<file path="src/rtl/alu_pkg.sv">
// Shared definitions for the ALU sharing arbiter: opcode encodings,
// arbiter FSM state encoding and the undefined-opcode classifier.
package alu_pkg;

    localparam logic [3:0] ALU_ADD   = 4'b0000;
    localparam logic [3:0] ALU_SUB   = 4'b0001;
    localparam logic [3:0] ALU_AND   = 4'b0010;
    localparam logic [3:0] ALU_OR    = 4'b0011;
    localparam logic [3:0] ALU_XOR   = 4'b0100;
    localparam logic [3:0] ALU_NOR   = 4'b0101;
    localparam logic [3:0] ALU_SLL   = 4'b0110;
    localparam logic [3:0] ALU_SRL   = 4'b0111;
    localparam logic [3:0] ALU_SRA   = 4'b1000;
    localparam logic [3:0] ALU_SLT   = 4'b1001;
    localparam logic [3:0] ALU_PASSA = 4'b1010;
    localparam logic [3:0] ALU_PASSB = 4'b1011;
    localparam logic [3:0] ALU_BP8   = 4'b1100;

    typedef enum logic [1:0] {
        IDLE = 2'b00,
        EXEC = 2'b01,
        RESP = 2'b10
    } arb_state_t;

    // Opcodes 1101..1111 have no ALU function assigned.
    function automatic logic is_undef_op(input logic [3:0] op);
        return (op >= 4'b1101);
    endfunction

endpackage

</file>
<file path="src/rtl/alu_share_arbiter_rr_arb2.sv">
// Two-way grant logic with a round-robin pointer. The pointer only moves
// when the owner of the current grant completes its transaction.
module rr_arb2 #(
    parameter int FIXED_PRIO = 0
) (
    input  logic       clk,
    input  logic       reset_n,
    input  logic [1:0] i_req,
    input  logic       i_update,
    input  logic       i_served,
    output logic       o_gnt_valid,
    output logic       o_gnt_id
);

    // 0 = port 0 favoured on a tie, 1 = port 1 favoured
    logic r_ptr;

    // Pointer favours the port that was not just served.
    always_ff @(posedge clk or negedge reset_n) begin
        if (!reset_n) begin
            r_ptr <= 1'b0;
        end else if (i_update) begin
            r_ptr <= ~i_served;
        end
    end

    // Sole requester wins; ties go to the pointer (or port 0 when fixed).
    always_comb begin
        o_gnt_valid = |i_req;
        o_gnt_id    = 1'b0;
        case (i_req)
            2'b10:   o_gnt_id = 1'b1;
            2'b11:   o_gnt_id = (FIXED_PRIO != 0) ? 1'b0 : r_ptr;
            default: o_gnt_id = 1'b0;
        endcase
    end

endmodule

</file>
<file path="src/rtl/alu_share_arbiter.sv">
// Shares one ALU between the EX-stage port (0) and the branch/address port
// (1): accept one operation, drive the ALU for one cycle, capture the result
// and hold it on the winning port's response channel until it is taken.
module alu_share_arbiter
    import alu_pkg::*;
#(
    parameter int WIDTH      = 32,
    parameter int OPW        = 4,
    parameter int FIXED_PRIO = 0
) (
    input  logic             clk,
    input  logic             reset_n,
    input  logic             req0_valid,
    output logic             req0_ready,
    input  logic [WIDTH-1:0] req0_a,
    input  logic [WIDTH-1:0] req0_b,
    input  logic [OPW-1:0]   req0_op,
    output logic             rsp0_valid,
    input  logic             rsp0_ready,
    output logic [WIDTH-1:0] rsp0_out,
    output logic             rsp0_z,
    output logic             rsp0_n,
    output logic             rsp0_err,
    input  logic             req1_valid,
    output logic             req1_ready,
    input  logic [WIDTH-1:0] req1_a,
    input  logic [WIDTH-1:0] req1_b,
    input  logic [OPW-1:0]   req1_op,
    output logic             rsp1_valid,
    input  logic             rsp1_ready,
    output logic [WIDTH-1:0] rsp1_out,
    output logic             rsp1_z,
    output logic             rsp1_n,
    output logic             rsp1_err,
    output logic [WIDTH-1:0] alu_a,
    output logic [WIDTH-1:0] alu_b,
    output logic [OPW-1:0]   alu_opcode,
    input  logic [WIDTH-1:0] alu_out,
    input  logic             alu_z,
    input  logic             alu_n,
    output logic             busy
);

    arb_state_t       r_state;
    arb_state_t       w_state_next;
    logic [WIDTH-1:0] r_a;
    logic [WIDTH-1:0] r_b;
    logic [OPW-1:0]   r_op;
    logic             r_gid;

    logic [1:0]       w_req_valid;
    logic [1:0]       w_rsp_ready;
    logic [1:0]       w_req_ready;
    logic             w_gnt_valid;
    logic             w_gnt_id;
    logic             w_accept;
    logic             w_capture;
    logic             w_release;

    logic             r_rsp_valid [2];
    logic [WIDTH-1:0] r_rsp_out   [2];
    logic             r_rsp_z     [2];
    logic             r_rsp_n     [2];
    logic             r_rsp_err   [2];

    assign w_req_valid = {req1_valid, req0_valid};
    assign w_rsp_ready = {rsp1_ready, rsp0_ready};

    rr_arb2 #(
        .FIXED_PRIO (FIXED_PRIO)
    ) u_rr_arb2 (
        .clk         (clk),
        .reset_n     (reset_n),
        .i_req       (w_req_valid),
        .i_update    (w_release),
        .i_served    (r_gid),
        .o_gnt_valid (w_gnt_valid),
        .o_gnt_id    (w_gnt_id)
    );

    // FSM state register.
    always_ff @(posedge clk or negedge reset_n) begin
        if (!reset_n) begin
            r_state <= IDLE;
        end else begin
            r_state <= w_state_next;
        end
    end

    // Next state, handshake strobes and ALU drive; ALU inputs are idle-zero.
    always_comb begin
        w_state_next = r_state;
        w_req_ready  = 2'b00;
        w_accept     = 1'b0;
        w_capture    = 1'b0;
        w_release    = 1'b0;
        alu_a        = '0;
        alu_b        = '0;
        alu_opcode   = '0;
        case (r_state)
            IDLE: begin
                if (w_gnt_valid) begin
                    w_req_ready[w_gnt_id] = 1'b1;
                    w_accept              = 1'b1;
                    w_state_next          = EXEC;
                end
            end
            EXEC: begin
                alu_a        = r_a;
                alu_b        = r_b;
                alu_opcode   = r_op;
                w_capture    = 1'b1;
                w_state_next = RESP;
            end
            RESP: begin
                if (w_rsp_ready[r_gid]) begin
                    w_release    = 1'b1;
                    w_state_next = IDLE;
                end
            end
            default: w_state_next = IDLE;
        endcase
    end

    // Latch the winning port's operands and identity on acceptance.
    always_ff @(posedge clk or negedge reset_n) begin
        if (!reset_n) begin
            r_a   <= '0;
            r_b   <= '0;
            r_op  <= '0;
            r_gid <= 1'b0;
        end else if (w_accept) begin
            r_a   <= w_gnt_id ? req1_a  : req0_a;
            r_b   <= w_gnt_id ? req1_b  : req0_b;
            r_op  <= w_gnt_id ? req1_op : req0_op;
            r_gid <= w_gnt_id;
        end
    end

    genvar gi;
    generate
        for (gi = 0; gi < 2; gi++) begin : g_rsp
            // Per-port response holding registers: load from the ALU at the
            // end of EXEC, drop valid/err when the consumer takes the result.
            always_ff @(posedge clk or negedge reset_n) begin
                if (!reset_n) begin
                    r_rsp_valid[gi] <= 1'b0;
                    r_rsp_out[gi]   <= '0;
                    r_rsp_z[gi]     <= 1'b0;
                    r_rsp_n[gi]     <= 1'b0;
                    r_rsp_err[gi]   <= 1'b0;
                end else if (w_capture && (r_gid == 1'(gi))) begin
                    r_rsp_valid[gi] <= 1'b1;
                    r_rsp_out[gi]   <= alu_out;
                    r_rsp_z[gi]     <= alu_z;
                    r_rsp_n[gi]     <= alu_n;
                    r_rsp_err[gi]   <= is_undef_op(r_op);
                end else if (w_release && (r_gid == 1'(gi))) begin
                    r_rsp_valid[gi] <= 1'b0;
                    r_rsp_err[gi]   <= 1'b0;
                end
            end
        end
    endgenerate

    assign req0_ready = w_req_ready[0];
    assign req1_ready = w_req_ready[1];
    assign rsp0_valid = r_rsp_valid[0];
    assign rsp0_out   = r_rsp_out[0];
    assign rsp0_z     = r_rsp_z[0];
    assign rsp0_n     = r_rsp_n[0];
    assign rsp0_err   = r_rsp_err[0];
    assign rsp1_valid = r_rsp_valid[1];
    assign rsp1_out   = r_rsp_out[1];
    assign rsp1_z     = r_rsp_z[1];
    assign rsp1_n     = r_rsp_n[1];
    assign rsp1_err   = r_rsp_err[1];
    assign busy       = (r_state != IDLE);

endmodule
</file>
<file path="config.mk">
export PLATFORM = ihp-sg13g2
export DESIGN_NAME = alu_share_arbiter
export DESIGN_NICKNAME = d
export VERILOG_FILES = /design/src/rtl/alu_pkg.sv /design/src/rtl/alu_share_arbiter_rr_arb2.sv /design/src/rtl/alu_share_arbiter.sv
export SDC_FILE = /design/constraint.sdc
export NUM_CORES = 1
export LEC_CHECK = 0
export BUFFER_PORTS_ARGS = -buffer_cell sg13g2_buf_1
export CAP_MARGIN = 40
export CORE_UTILIZATION = 50
export DETAILED_ROUTE_END_ITERATION = 10
export GPL_TIMING_DRIVEN = 1
export PLACE_DENSITY = 0.83
export RECOVER_POWER = 100
export SLEW_MARGIN = 0
export SYNTH_ARGS = -nofsm -noshare
export SYNTH_HDL_FRONTEND = slang
export SYNTH_SLANG_ARGS = --single-unit
</file>
<file path="constraint.sdc">
create_clock -name clk -period 1.27 [get_ports clk]
set_input_delay 0.1905 -clock clk [delete_from_list [all_inputs] [get_ports clk]]
set_output_delay 0.1905 -clock clk [all_outputs]
set_load 0.02 [all_outputs]
</file>
==> results of run 1 <==
-- worst max-delay path by stage --
stage	slack, ns	start	end
floorplan	0.28	r_state[0]$_DFFE_PN0P_	rsp0_out[10]$_DFFE_PN0P_
global placement	0.05	req0_valid	r_b[16]$_DFFE_PN0P_
detailed placement	0.03	req0_valid	r_b[23]$_DFFE_PN0P_
CTS	-0.06	r_state[0]$_DFFE_PN0P_	alu_b[15]
global route	-0.12	r_state[0]$_DFFE_PN0P_	alu_a[11]
finish	-0.06	r_state[0]$_DFFE_PN0P_	alu_a[11]
-- kinds of logic after synthesis --
logic type	after synthesis	share of synthesized area, %
AO/OA/AOI/OAI	81	5.81
AND/OR/NAND/NOR	296	22.5
multiplexers	68	9.50
buffers and inverters	86	7.81
flip-flops	144	54.3
-- power groups by stage --
stage	Sequential, mW	Clock, mW	Combinational (mW)
floorplan	10.4	0	4.23
global placement	10.1	0	6.74
detailed placement	10.1	0	6.94
CTS	10.1	5.42	7.91
global route	10.3	5.64	9.32
finish	10.1	5.39	8.74
-- flip-flops by register name, indices dropped and copies added, names as in the netlist, 2 cells and up --
name	flops
rsp0_out	32
r_state	2
r_op	4
r_b	32
r_a	32
rsp1_out	32
-- stage by stage --
stage | total power [mW] | hold WS, ns | instances | TNS [ns] | cell area [um2]
floorplan | 14.7 | 0.288 | 675 | 0 | 13000
global placement | 16.8 | 0.287 | 1082 | 0 | 15800
detailed placement | 17.1 | 0.292 | 1082 | 0 | 15800
CTS | 23.4 | 0.00288 | 1160 | -3.28 | 18300
global route | 25.2 | -0.000777 | 1165 | -5.89 | 18800
finish | 24.3 | 0.0171 | 1165 | -2.32 | 18800
-- timing repair --
action | CTS | global route
hold buffers | 3 | 2
endpoints found under the setup margin | 71 | 144
pin swaps | 11 | 9
setup buffers | 10 | 5
hold endpoints to repair | 3 | 2
resized for setup | 128 | 67
-- final cells by class --
class                           count  area, um2  share of cell area [%]
Clock buffer                       49       1500                    8.01
Timing Repair Buffer              506       5160                    27.5
Multi-Input combinational cell    445       4940                    26.3
Inverter                            5       32.7                   0.174
Sequential cell                   144       7060                    37.6
Clock inverter                     16       87.1                   0.464
-- Yosys cell counts (all sizes together) --
| library cell | number |
|---|---|
| inv | 5 |
| nand2b | 2 |
| mux2 | 68 |
| a21oi | 4 |
| dfrbpq | 144 |
| nor2 | 8 |
| a22oi | 1 |
| a221oi | 2 |
| nand4 | 136 |
| nor2b | 4 |
| a21o | 2 |
| buf | 81 |
| nand3b | 1 |
| and3 | 1 |
| o21ai | 72 |
| nand3 | 69 |
| nand2 | 5 |
| and2 | 70 |
-- worst reg2reg max path, stage delays in order (launching register included) --
cell and delay, ns:
dfrbpq_2 0.18, buf_1 0.08, nor2_2 0.14, buf_2 0.12, buf_8 0.09, buf_8 0.08
buf_1 0.16, nand4_1 0.18, nand3_1 0.08
-- per-layer routing --
layer | vias to the layer above | global-route usage [%] | routed length (um)
Metal1 | 3584 | - | -
Metal2 | 3337 | 29.7 | 18400
Metal3 | 359 | 19.8 | 16800
Metal4 | 4 | 0.737 | 2340
Metal5 | - | 0 | 43
==> flow_metrics.tcl, run 1 <==
set metrics [dict create \
    gp_congestion 0.621 \
    drtPass1Iterations 4 \
    r2r_cells 8 \
    max_stage_delay_ns 0.18 \
    num_antenna_cells 0 \
    synth_nets 851 \
    finalWirelength_um 37500 \
    grt_pass1_wl_um 54400 \
    p_clk_share_pct 22.2 \
    peakVddDrop_mv 12.3 \
    final_antenna_net_count 0 \
    crit_path_frequent_cell "buf_8" \
    clock_latency_ns 0.37 \
    viasPerCell 6.25 \
    tapCellCount 0 \
    worstHoldEndpoint "r_a[30]$_DFFE_PN0P_" \
    fin_ws_ns -0.0647 \
    initial_core_util_pct 50.9 \
    path_depth 6 \
    pwr-share-seq_pct 41.8 \
    grt_pass1_vias 7375 \
    io_buffer_count 318 \
    hold_violations 0 \
    p_per_area_nw_per_um2 1290 \
    final_max_slew_viol_count 0 \
    path_clk_slew_ns 0.03 \
    fp.dieW_um 196 \
    die_h_um 196 \
    clock_sinks 144 \
    placementRows 42 \
    fin_util_pct 73.6 \
    violations "fanout limit, setup timing" \
    mostFrequentLayoutCells "buf_1 (362), dfrbpq_1 (142), nand4_1 (136)" \
    pwr-share-comb_pct 36.0 \
    worst_setup_path_end_kind "output port" \
    r2r_end "r_a[9]$_DFFE_PN0P_" \
    critPathSlowestCell "dfrbpq_2" \
    dieArea_um2 38500 \
    grt_max_degree 17 \
    hold_class "input port to register" \
    p_leak_nw 613 \
    cts_buffer_depth 3 \
    vias 7284 \
    rsz0062_at_grt "yes" \
    p_sw_mw 6.87 \
    routedWlPerCell_um 32.2 \
    cts_tree "built" \
    worst-setup-path-type "register to output port" \
    overflow 0 \
    start_kind "register" \
    htree_levels 5 \
    ys_ff_latch 144 \
    pre_cts_ws_ns 0.0281 \
    ys_types 25 \
    period_share_pct 105 \
    ff2ff_setup_slack_ns 0.04 \
    syn_area_per_cell_um2 19.2 \
    crit_buf_inv 4 \
    finalClockSkew_ns 0.00843 \
    core-area_um2 25500 \
    layout-drive-gt1-share_pct 17.8 \
    grt_usage_pct 12.3 \
    cp_top_family "buffers and inverters" \
    drv_cap 0 \
    rr_startpoint "r_state[0]$_DFFE_PN0P_" \
    ios 319 \
    nets 1327 \
    synth_top_cell_area_share_pct 54.3 \
    fin_crit_ns 1.33 \
    fmax_ghz 0.749 \
    setup_viol 61 \
    syn-cell-area_um2 13000 \
    hold_depth 3 \
    required_ns 1.08 \
    ys_seq_area_share_pct 54.3 \
    syn_inst 675 \
    worst_pin_slew_ns 0.236 \
    cp.arrival_ns 1.14 \
    ys_top_cells_by_area "dfrbpq_1 (54%), nand4_1 (11%), mux2_1 (9.5%)" \
    dp_hpwl_um 28300 \
    cts-root-buf "buf_8" \
    yosysTopAreaCell "dfrbpq_1" \
    drv_fanout 1 \
    hp-start "req1_a[30]" \
    ys_warn_count 1 \
    cts_made_buffers 49 \
    drt-initial-drc-count 578 \
    fill_cells 1039 \
    antenna_found_initial 0 \
    drcViolationCount 0 \
    area_growth_pct 44.7 \
    cp_cell_sequence "nor2b_2, buf_8, buf_16, buf_8, and2_2, buf_8" \
    mostFrequentLayoutCell "buf_1" \
    switching_share_pct 28.3 \
    slew_headroom_pct 90.6 \
    status "finished with violations" \
    p_int_mw 17.4 \
    cp_max_fo 8 \
]
No activity file was read; power rests on OpenSTA's default activity.
==> run 2, diff against run 1 <==
==> constraint.sdc (replaced) <==
create_clock -name clk -period 1.6 [get_ports clk]
set_input_delay 0.24 -clock clk [delete_from_list [all_inputs] [get_ports clk]]
set_output_delay 0.24 -clock clk [all_outputs]
set_load 0.02 [all_outputs]
==> run 2 against run 1 <==
Effect of this change:
- the run ends with fanout limit unresolved
- via count shrank 3.6%
- final cell count shrank 2.8%
- clock skew shrank 0.0029 ns
- utilization shrank 6.7 points
- first-iteration DRC count shrank 31%
- total power shrank 27%
- largest cell class unchanged
- largest power group unchanged
- critical endpoint is now alu_b[27]
- sequential power shrank 21%
- combinational power shrank 39%
- die area is the same
==> flow_metrics.tcl, run 2 (synthesized netlist as in run 1, its figures left out) <==
set metrics [dict create \
    finalWirelength_um 34500 \
    layout-drive-gt1-share_pct 5.92 \
    tapCellCount 0 \
    mostFrequentLayoutCells "buf_1 (459), dfrbpq_1 (143), nand4_1 (136)" \
    setup_viol 0 \
    final_max_slew_viol_count 0 \
    core-area_um2 25500 \
    fin_cells 1132 \
    peakVddDrop_mv 8.06 \
    initial_core_util_pct 50.9 \
    die_h_um 196 \
    drv_cap 0 \
    worst-setup-path-type "register to output port" \
    cts_buffer_depth 3 \
    routedWlPerCell_um 30.4 \
    hold_class "input port to register" \
    path_clk_slew_ns 0.03 \
    final_antenna_net_count 0 \
    dieArea_um2 38500 \
    io_buffer_count 318 \
    slew_headroom_pct 82.6 \
    grt_max_degree 17 \
    rsz0062_at_grt "yes" \
    fill_cells 1207 \
    htree_levels 5 \
    placementRows 42 \
    finalInstanceArea_um2 17100 \
    cts-root-buf "buf_8" \
    critPathLaunch "r_state[0]$_DFFE_PN0P_" \
    cts_made_buffers 49 \
    drcViolationCount 0 \
    status "finished with violations" \
    period_share_pct 98.5 \
    placed_area_um2 15500 \
    dpl.cell_count 1064 \
    worst_pin_slew_ns 0.436 \
    hold_violations 0 \
    gp_congestion 0.614 \
    clock_latency_ns 0.36 \
    cp_max_fo 8 \
    grt_pass1_wl_um 52000 \
    fin_crit_ns 1.58 \
    area_growth_pct 31.6 \
    ctsHoldBuffers 0 \
    fp.dieW_um 196 \
    vias 7020 \
    viasPerCell 6.20 \
    grt_usage_pct 11.7 \
    grt_pass1_vias 7264 \
    fmax_ghz 0.634 \
    hold-worst-slack_ns 0.0657 \
    violations "fanout limit" \
    num_antenna_cells 0 \
    mostFrequentLayoutCell "buf_1" \
    nets 1294 \
    p_leak_nw 653 \
    worst_setup_path_end_kind "output port" \
    drt-initial-drc-count 401 \
    ios 319 \
    rr_startpoint "r_state[0]$_DFFE_PN0P_" \
    dp_hpwl_um 27700 \
    fin_setup_tns_ns 0 \
    drv_fanout 1 \
    overflow 0 \
    p_per_area_nw_per_um2 1030 \
    antenna_found_initial 0 \
    hp-start "req1_a[23]" \
    finalPower_mw 17.6 \
    required_ns 1.36 \
    cts_tree "built" \
    start_kind "register" \
    cp.arrival_ns 1.34 \
    clock_sinks 144 \
    finalClockSkew_ns 0.00549 \
    drtPass1Iterations 4 \
]
==> run 2: cell count changes in the layout (fill, tap and decap cells not counted), sizes merged <==
| cell | change |
|---|---|
| dlygate4sd3 | -5 |
| buf | -28 |
==> run 2: cell type report <==
cell class              count  area, um2  share of cell area, %
clock buffers              49       1500                   8.80
clock inverters            16       87.1                  0.510
inverters                   5       32.7                  0.191
multi-input cells         445       4910                   28.7
flip-flops and latches    144       7060                   41.3
repair buffers            473       3490                   20.4
==> run 2: path summary, 6_finish.rpt <==
path	to	slack (ns)	cells past startpoint
max	alu_b[27]	0.02	6
max in group asynchronous	r_a[2]$_DFFE_PN0P_	0.84	3
min in group asynchronous	r_a[29]$_DFFE_PN0P_	0.36	2
min	r_a[23]$_DFFE_PN0P_	0.07	3
min reg2reg	rsp1_out[21]$_DFFE_PN0P_	0.31	1
max reg2reg	rsp0_out[12]$_DFFE_PN0P_	0.10	5
==> run 2: report_power, final <==
group | total (mW) | internal [mW] | switching, mW
combinational | 5.33 | 2.16 | 3.18
sequential | 7.99 | 7.33 | 0.664
clock | 4.30 | 2.99 | 1.30
==> run 2: stage by stage <==
step	utilization (%)	setup WS, ns
finish	66.9	0.0238
global route	66.9	-0.0583
CTS	67.1	0.0184
detailed placement	60.6	0.286
global placement	60.6	0.321
floorplan	-	0.541
==> run 2: timing repair <==
item                       in CTS  in global routing
gates resized for setup         3                  5
pin swaps                       1                  0
setup endpoints to repair      45                 43
cloned                          0                  0
setup buffers                   3                  0
==> run 2: worst max-delay path, cell delays in order, from the launching register on <==
cell and delay [ns]:
dfrbpq_2 0.21, nor2b_2 0.16, buf_4 0.14, buf_2 0.12
buf_1 0.12, and2_1 0.10, buf_1 0.12
==> run 2: routing by layer <==
layer   GRT usage [%]  routed length (um)  share of wire [%]  up-vias
Metal3           19.9               16500                 48      281
Metal1              -                   -                  -     3521
Metal2           27.6               16500                 48     3214
Metal5              0                  14              0.041        -
Metal4          0.207                1440                4.2        4
==> run 3, diff against run 2 <==
--- a/config.mk
+++ b/config.mk
@@ -7,10 +7,10 @@
 export LEC_CHECK = 0
 export BUFFER_PORTS_ARGS = -buffer_cell sg13g2_buf_1
 export CAP_MARGIN = 40
-export CORE_UTILIZATION = 50
+export CORE_UTILIZATION = 48
 export DETAILED_ROUTE_END_ITERATION = 10
 export GPL_TIMING_DRIVEN = 1
-export PLACE_DENSITY = 0.83
+export PLACE_DENSITY = 0.8
 export RECOVER_POWER = 100
 export SLEW_MARGIN = 0
 export SYNTH_ARGS = -nofsm -noshare
==> run 3 against run 2 <==
Effect of this change:
- the run still ends with fanout limit unresolved
- final area shrank 0.31%
- sequential share of layout area rose by 0.13 points
- final cell count decreased by 0.80%
- non-clock buffer count decreased by 9
- setup slack gained 0.066 ns
==> flow_metrics.tcl, run 3 (synthesized netlist as in run 1, its figures left out) <==
set metrics [dict create \
    fin_ws_ns 0.0898 \
    dieArea_um2 39800 \
    critPathSlowestCell "dfrbpq_2" \
    cts_buffer_depth 3 \
    clock_latency_ns 0.37 \
    final_max_slew_viol_count 0 \
    ios 319 \
    antenna_found_initial 0 \
    drv_fanout 1 \
    pre_cts_ws_ns 0.271 \
    overflow 0 \
    fill_cells 1285 \
    peakVddDrop_mv 12.7 \
    finalInstanceArea_um2 17000 \
    dp_hpwl_um 28500 \
    period_share_pct 94.4 \
    cts-root-buf "buf_8" \
    fp.dieW_um 199 \
    hold_class "input port to register" \
    p_leak_nw 731 \
    tapCellCount 0 \
    cp_cell_sequence "nor2b_2, buf_2, buf_1, and2_1, buf_1" \
    viasPerCell 6.21 \
    setup_viol 0 \
    htree_levels 5 \
    grt_pass1_wl_um 52600 \
    hold_violations 0 \
    crit_path_frequent_cell "buf_1" \
    cp_max_fo 6 \
    vias 6974 \
    violations "fanout limit" \
    cp.arrival_ns 1.27 \
    ctsHoldBuffers 0 \
    path_clk_slew_ns 0.03 \
    area_growth_pct 31.2 \
    status "finished with violations" \
    regArea_um2 7060 \
    finalWirelength_um 35300 \
    drtPass1Iterations 5 \
    start_kind "register" \
    grt_usage_pct 11.6 \
    mostFrequentLayoutCells "buf_1 (441), dfrbpq_1 (143), nand4_1 (136)" \
    crit_buf_inv 3 \
    rsz0062_at_grt "no" \
    p_per_area_nw_per_um2 1030 \
    worst_pin_slew_ns 0.356 \
    multiInputGateArea_um2 4910 \
    core-area_um2 26700 \
    drcViolationCount 0 \
    placed_area_um2 15400 \
    max_stage_delay_ns 0.21 \
    drv_cap 0 \
    gp_congestion 0.630 \
    fin_setup_tns_ns 0 \
    placementRows 43 \
    grt_pass1_vias 7210 \
    fmax_ghz 0.662 \
    initial_core_util_pct 48.7 \
    worst_setup_path_end_kind "output port" \
    clock_sinks 144 \
    slew_headroom_pct 85.8 \
    die_h_um 199 \
    routedWlPerCell_um 31.4 \
    final_antenna_net_count 0 \
    worst-setup-path-type "register to output port" \
    fin_crit_ns 1.51 \
    nets 1285 \
    mostFrequentLayoutCell "buf_1" \
    io_buffer_count 318 \
    finalClockSkew_ns 0.00697 \
    cp_top_family "buffers and inverters" \
    required_ns 1.36 \
    num_antenna_cells 0 \
    cts_tree "built" \
    drt-initial-drc-count 577 \
    layout-drive-gt1-share_pct 6.77 \
    cts_made_buffers 49 \
    grt_max_degree 17 \
]
-- run 3: cell types whose count changed in the layout (fill, tap and decap cells not counted), sizes merged --
cell	previous run	this run
buf	522	513
-- run 3: routing by layer --
layer,GRT usage (%),wire [um]
Metal2,28.6,17600
Metal3,18.5,16000
Metal4,0.523,1660
Metal5,0,31
-- run 3: worst reg2reg max path: stages (launching register included) --
cell	delay (ns)
dfrbpq_2	0.21
nor2b_2	0.15
buf_1	0.10
nor2b_1	0.32
buf_1	0.29
mux2_1	0.24
-- run 3: layout make-up --
type,instances,share of cell area (%)
multi-input cells,445,28.8
flip-flops and latches,144,41.4
inverters,5,0.192
clock inverters,16,0.511
repair buffers,464,20.2
clock buffers,49,8.83
-- run 3: through the flow --
step	hold WS (ns)	utilization [%]	power, mW	cells
6_report	0.0647	63.8	17.6	1123
4_1_cts	0.0429	63.9	17.6	1121
2_1_floorplan	0.297	-	11.7	675
3_5_place_dp	0.292	57.8	13.2	1055
5_1_grt	0.0398	63.8	18.4	1123
3_3_place_gp	0.289	57.8	13.1	1055
-- run 3: final timing paths --
kind / slack, ns / from / to / cells after the start
max in group asynchronous: 0.63 / reset_n / r_b[15]$_DFFE_PN0P_ / 4
hold / removal: 0.06 / req1_a[4] / r_a[4]$_DFFE_PN0P_ / 3
setup / recovery: 0.09 / r_state[0]$_DFFE_PN0P_ / alu_a[6] / 5
min in group asynchronous: 0.37 / reset_n / rsp1_out[4]$_DFFE_PN0P_ / 2
setup reg to reg: 0.16 / r_state[0]$_DFFE_PN0P_ / rsp0_out[10]$_DFFE_PN0P_ / 5
hold reg to reg: 0.30 / rsp1_valid$_DFFE_PN0P_ / rsp1_valid$_DFFE_PN0P_ / 2
-- run 3: what timing repair did --
item                                    in CTS  in global routing
setup buffers                                1                  2
cloned                                       0                  0
resized for setup                            5                 16
endpoints found under the setup margin      52                 27
pin swaps                                    0                  1
-- run 3: where the power goes --
group / internal (mW) / total, mW / switching (mW)
Combinational: 2.15 / 5.32 / 3.17
Sequential: 7.33 / 7.99 / 0.664
Clock: 2.99 / 4.29 / 1.30
Total: 12.5 / 17.6 / 5.13
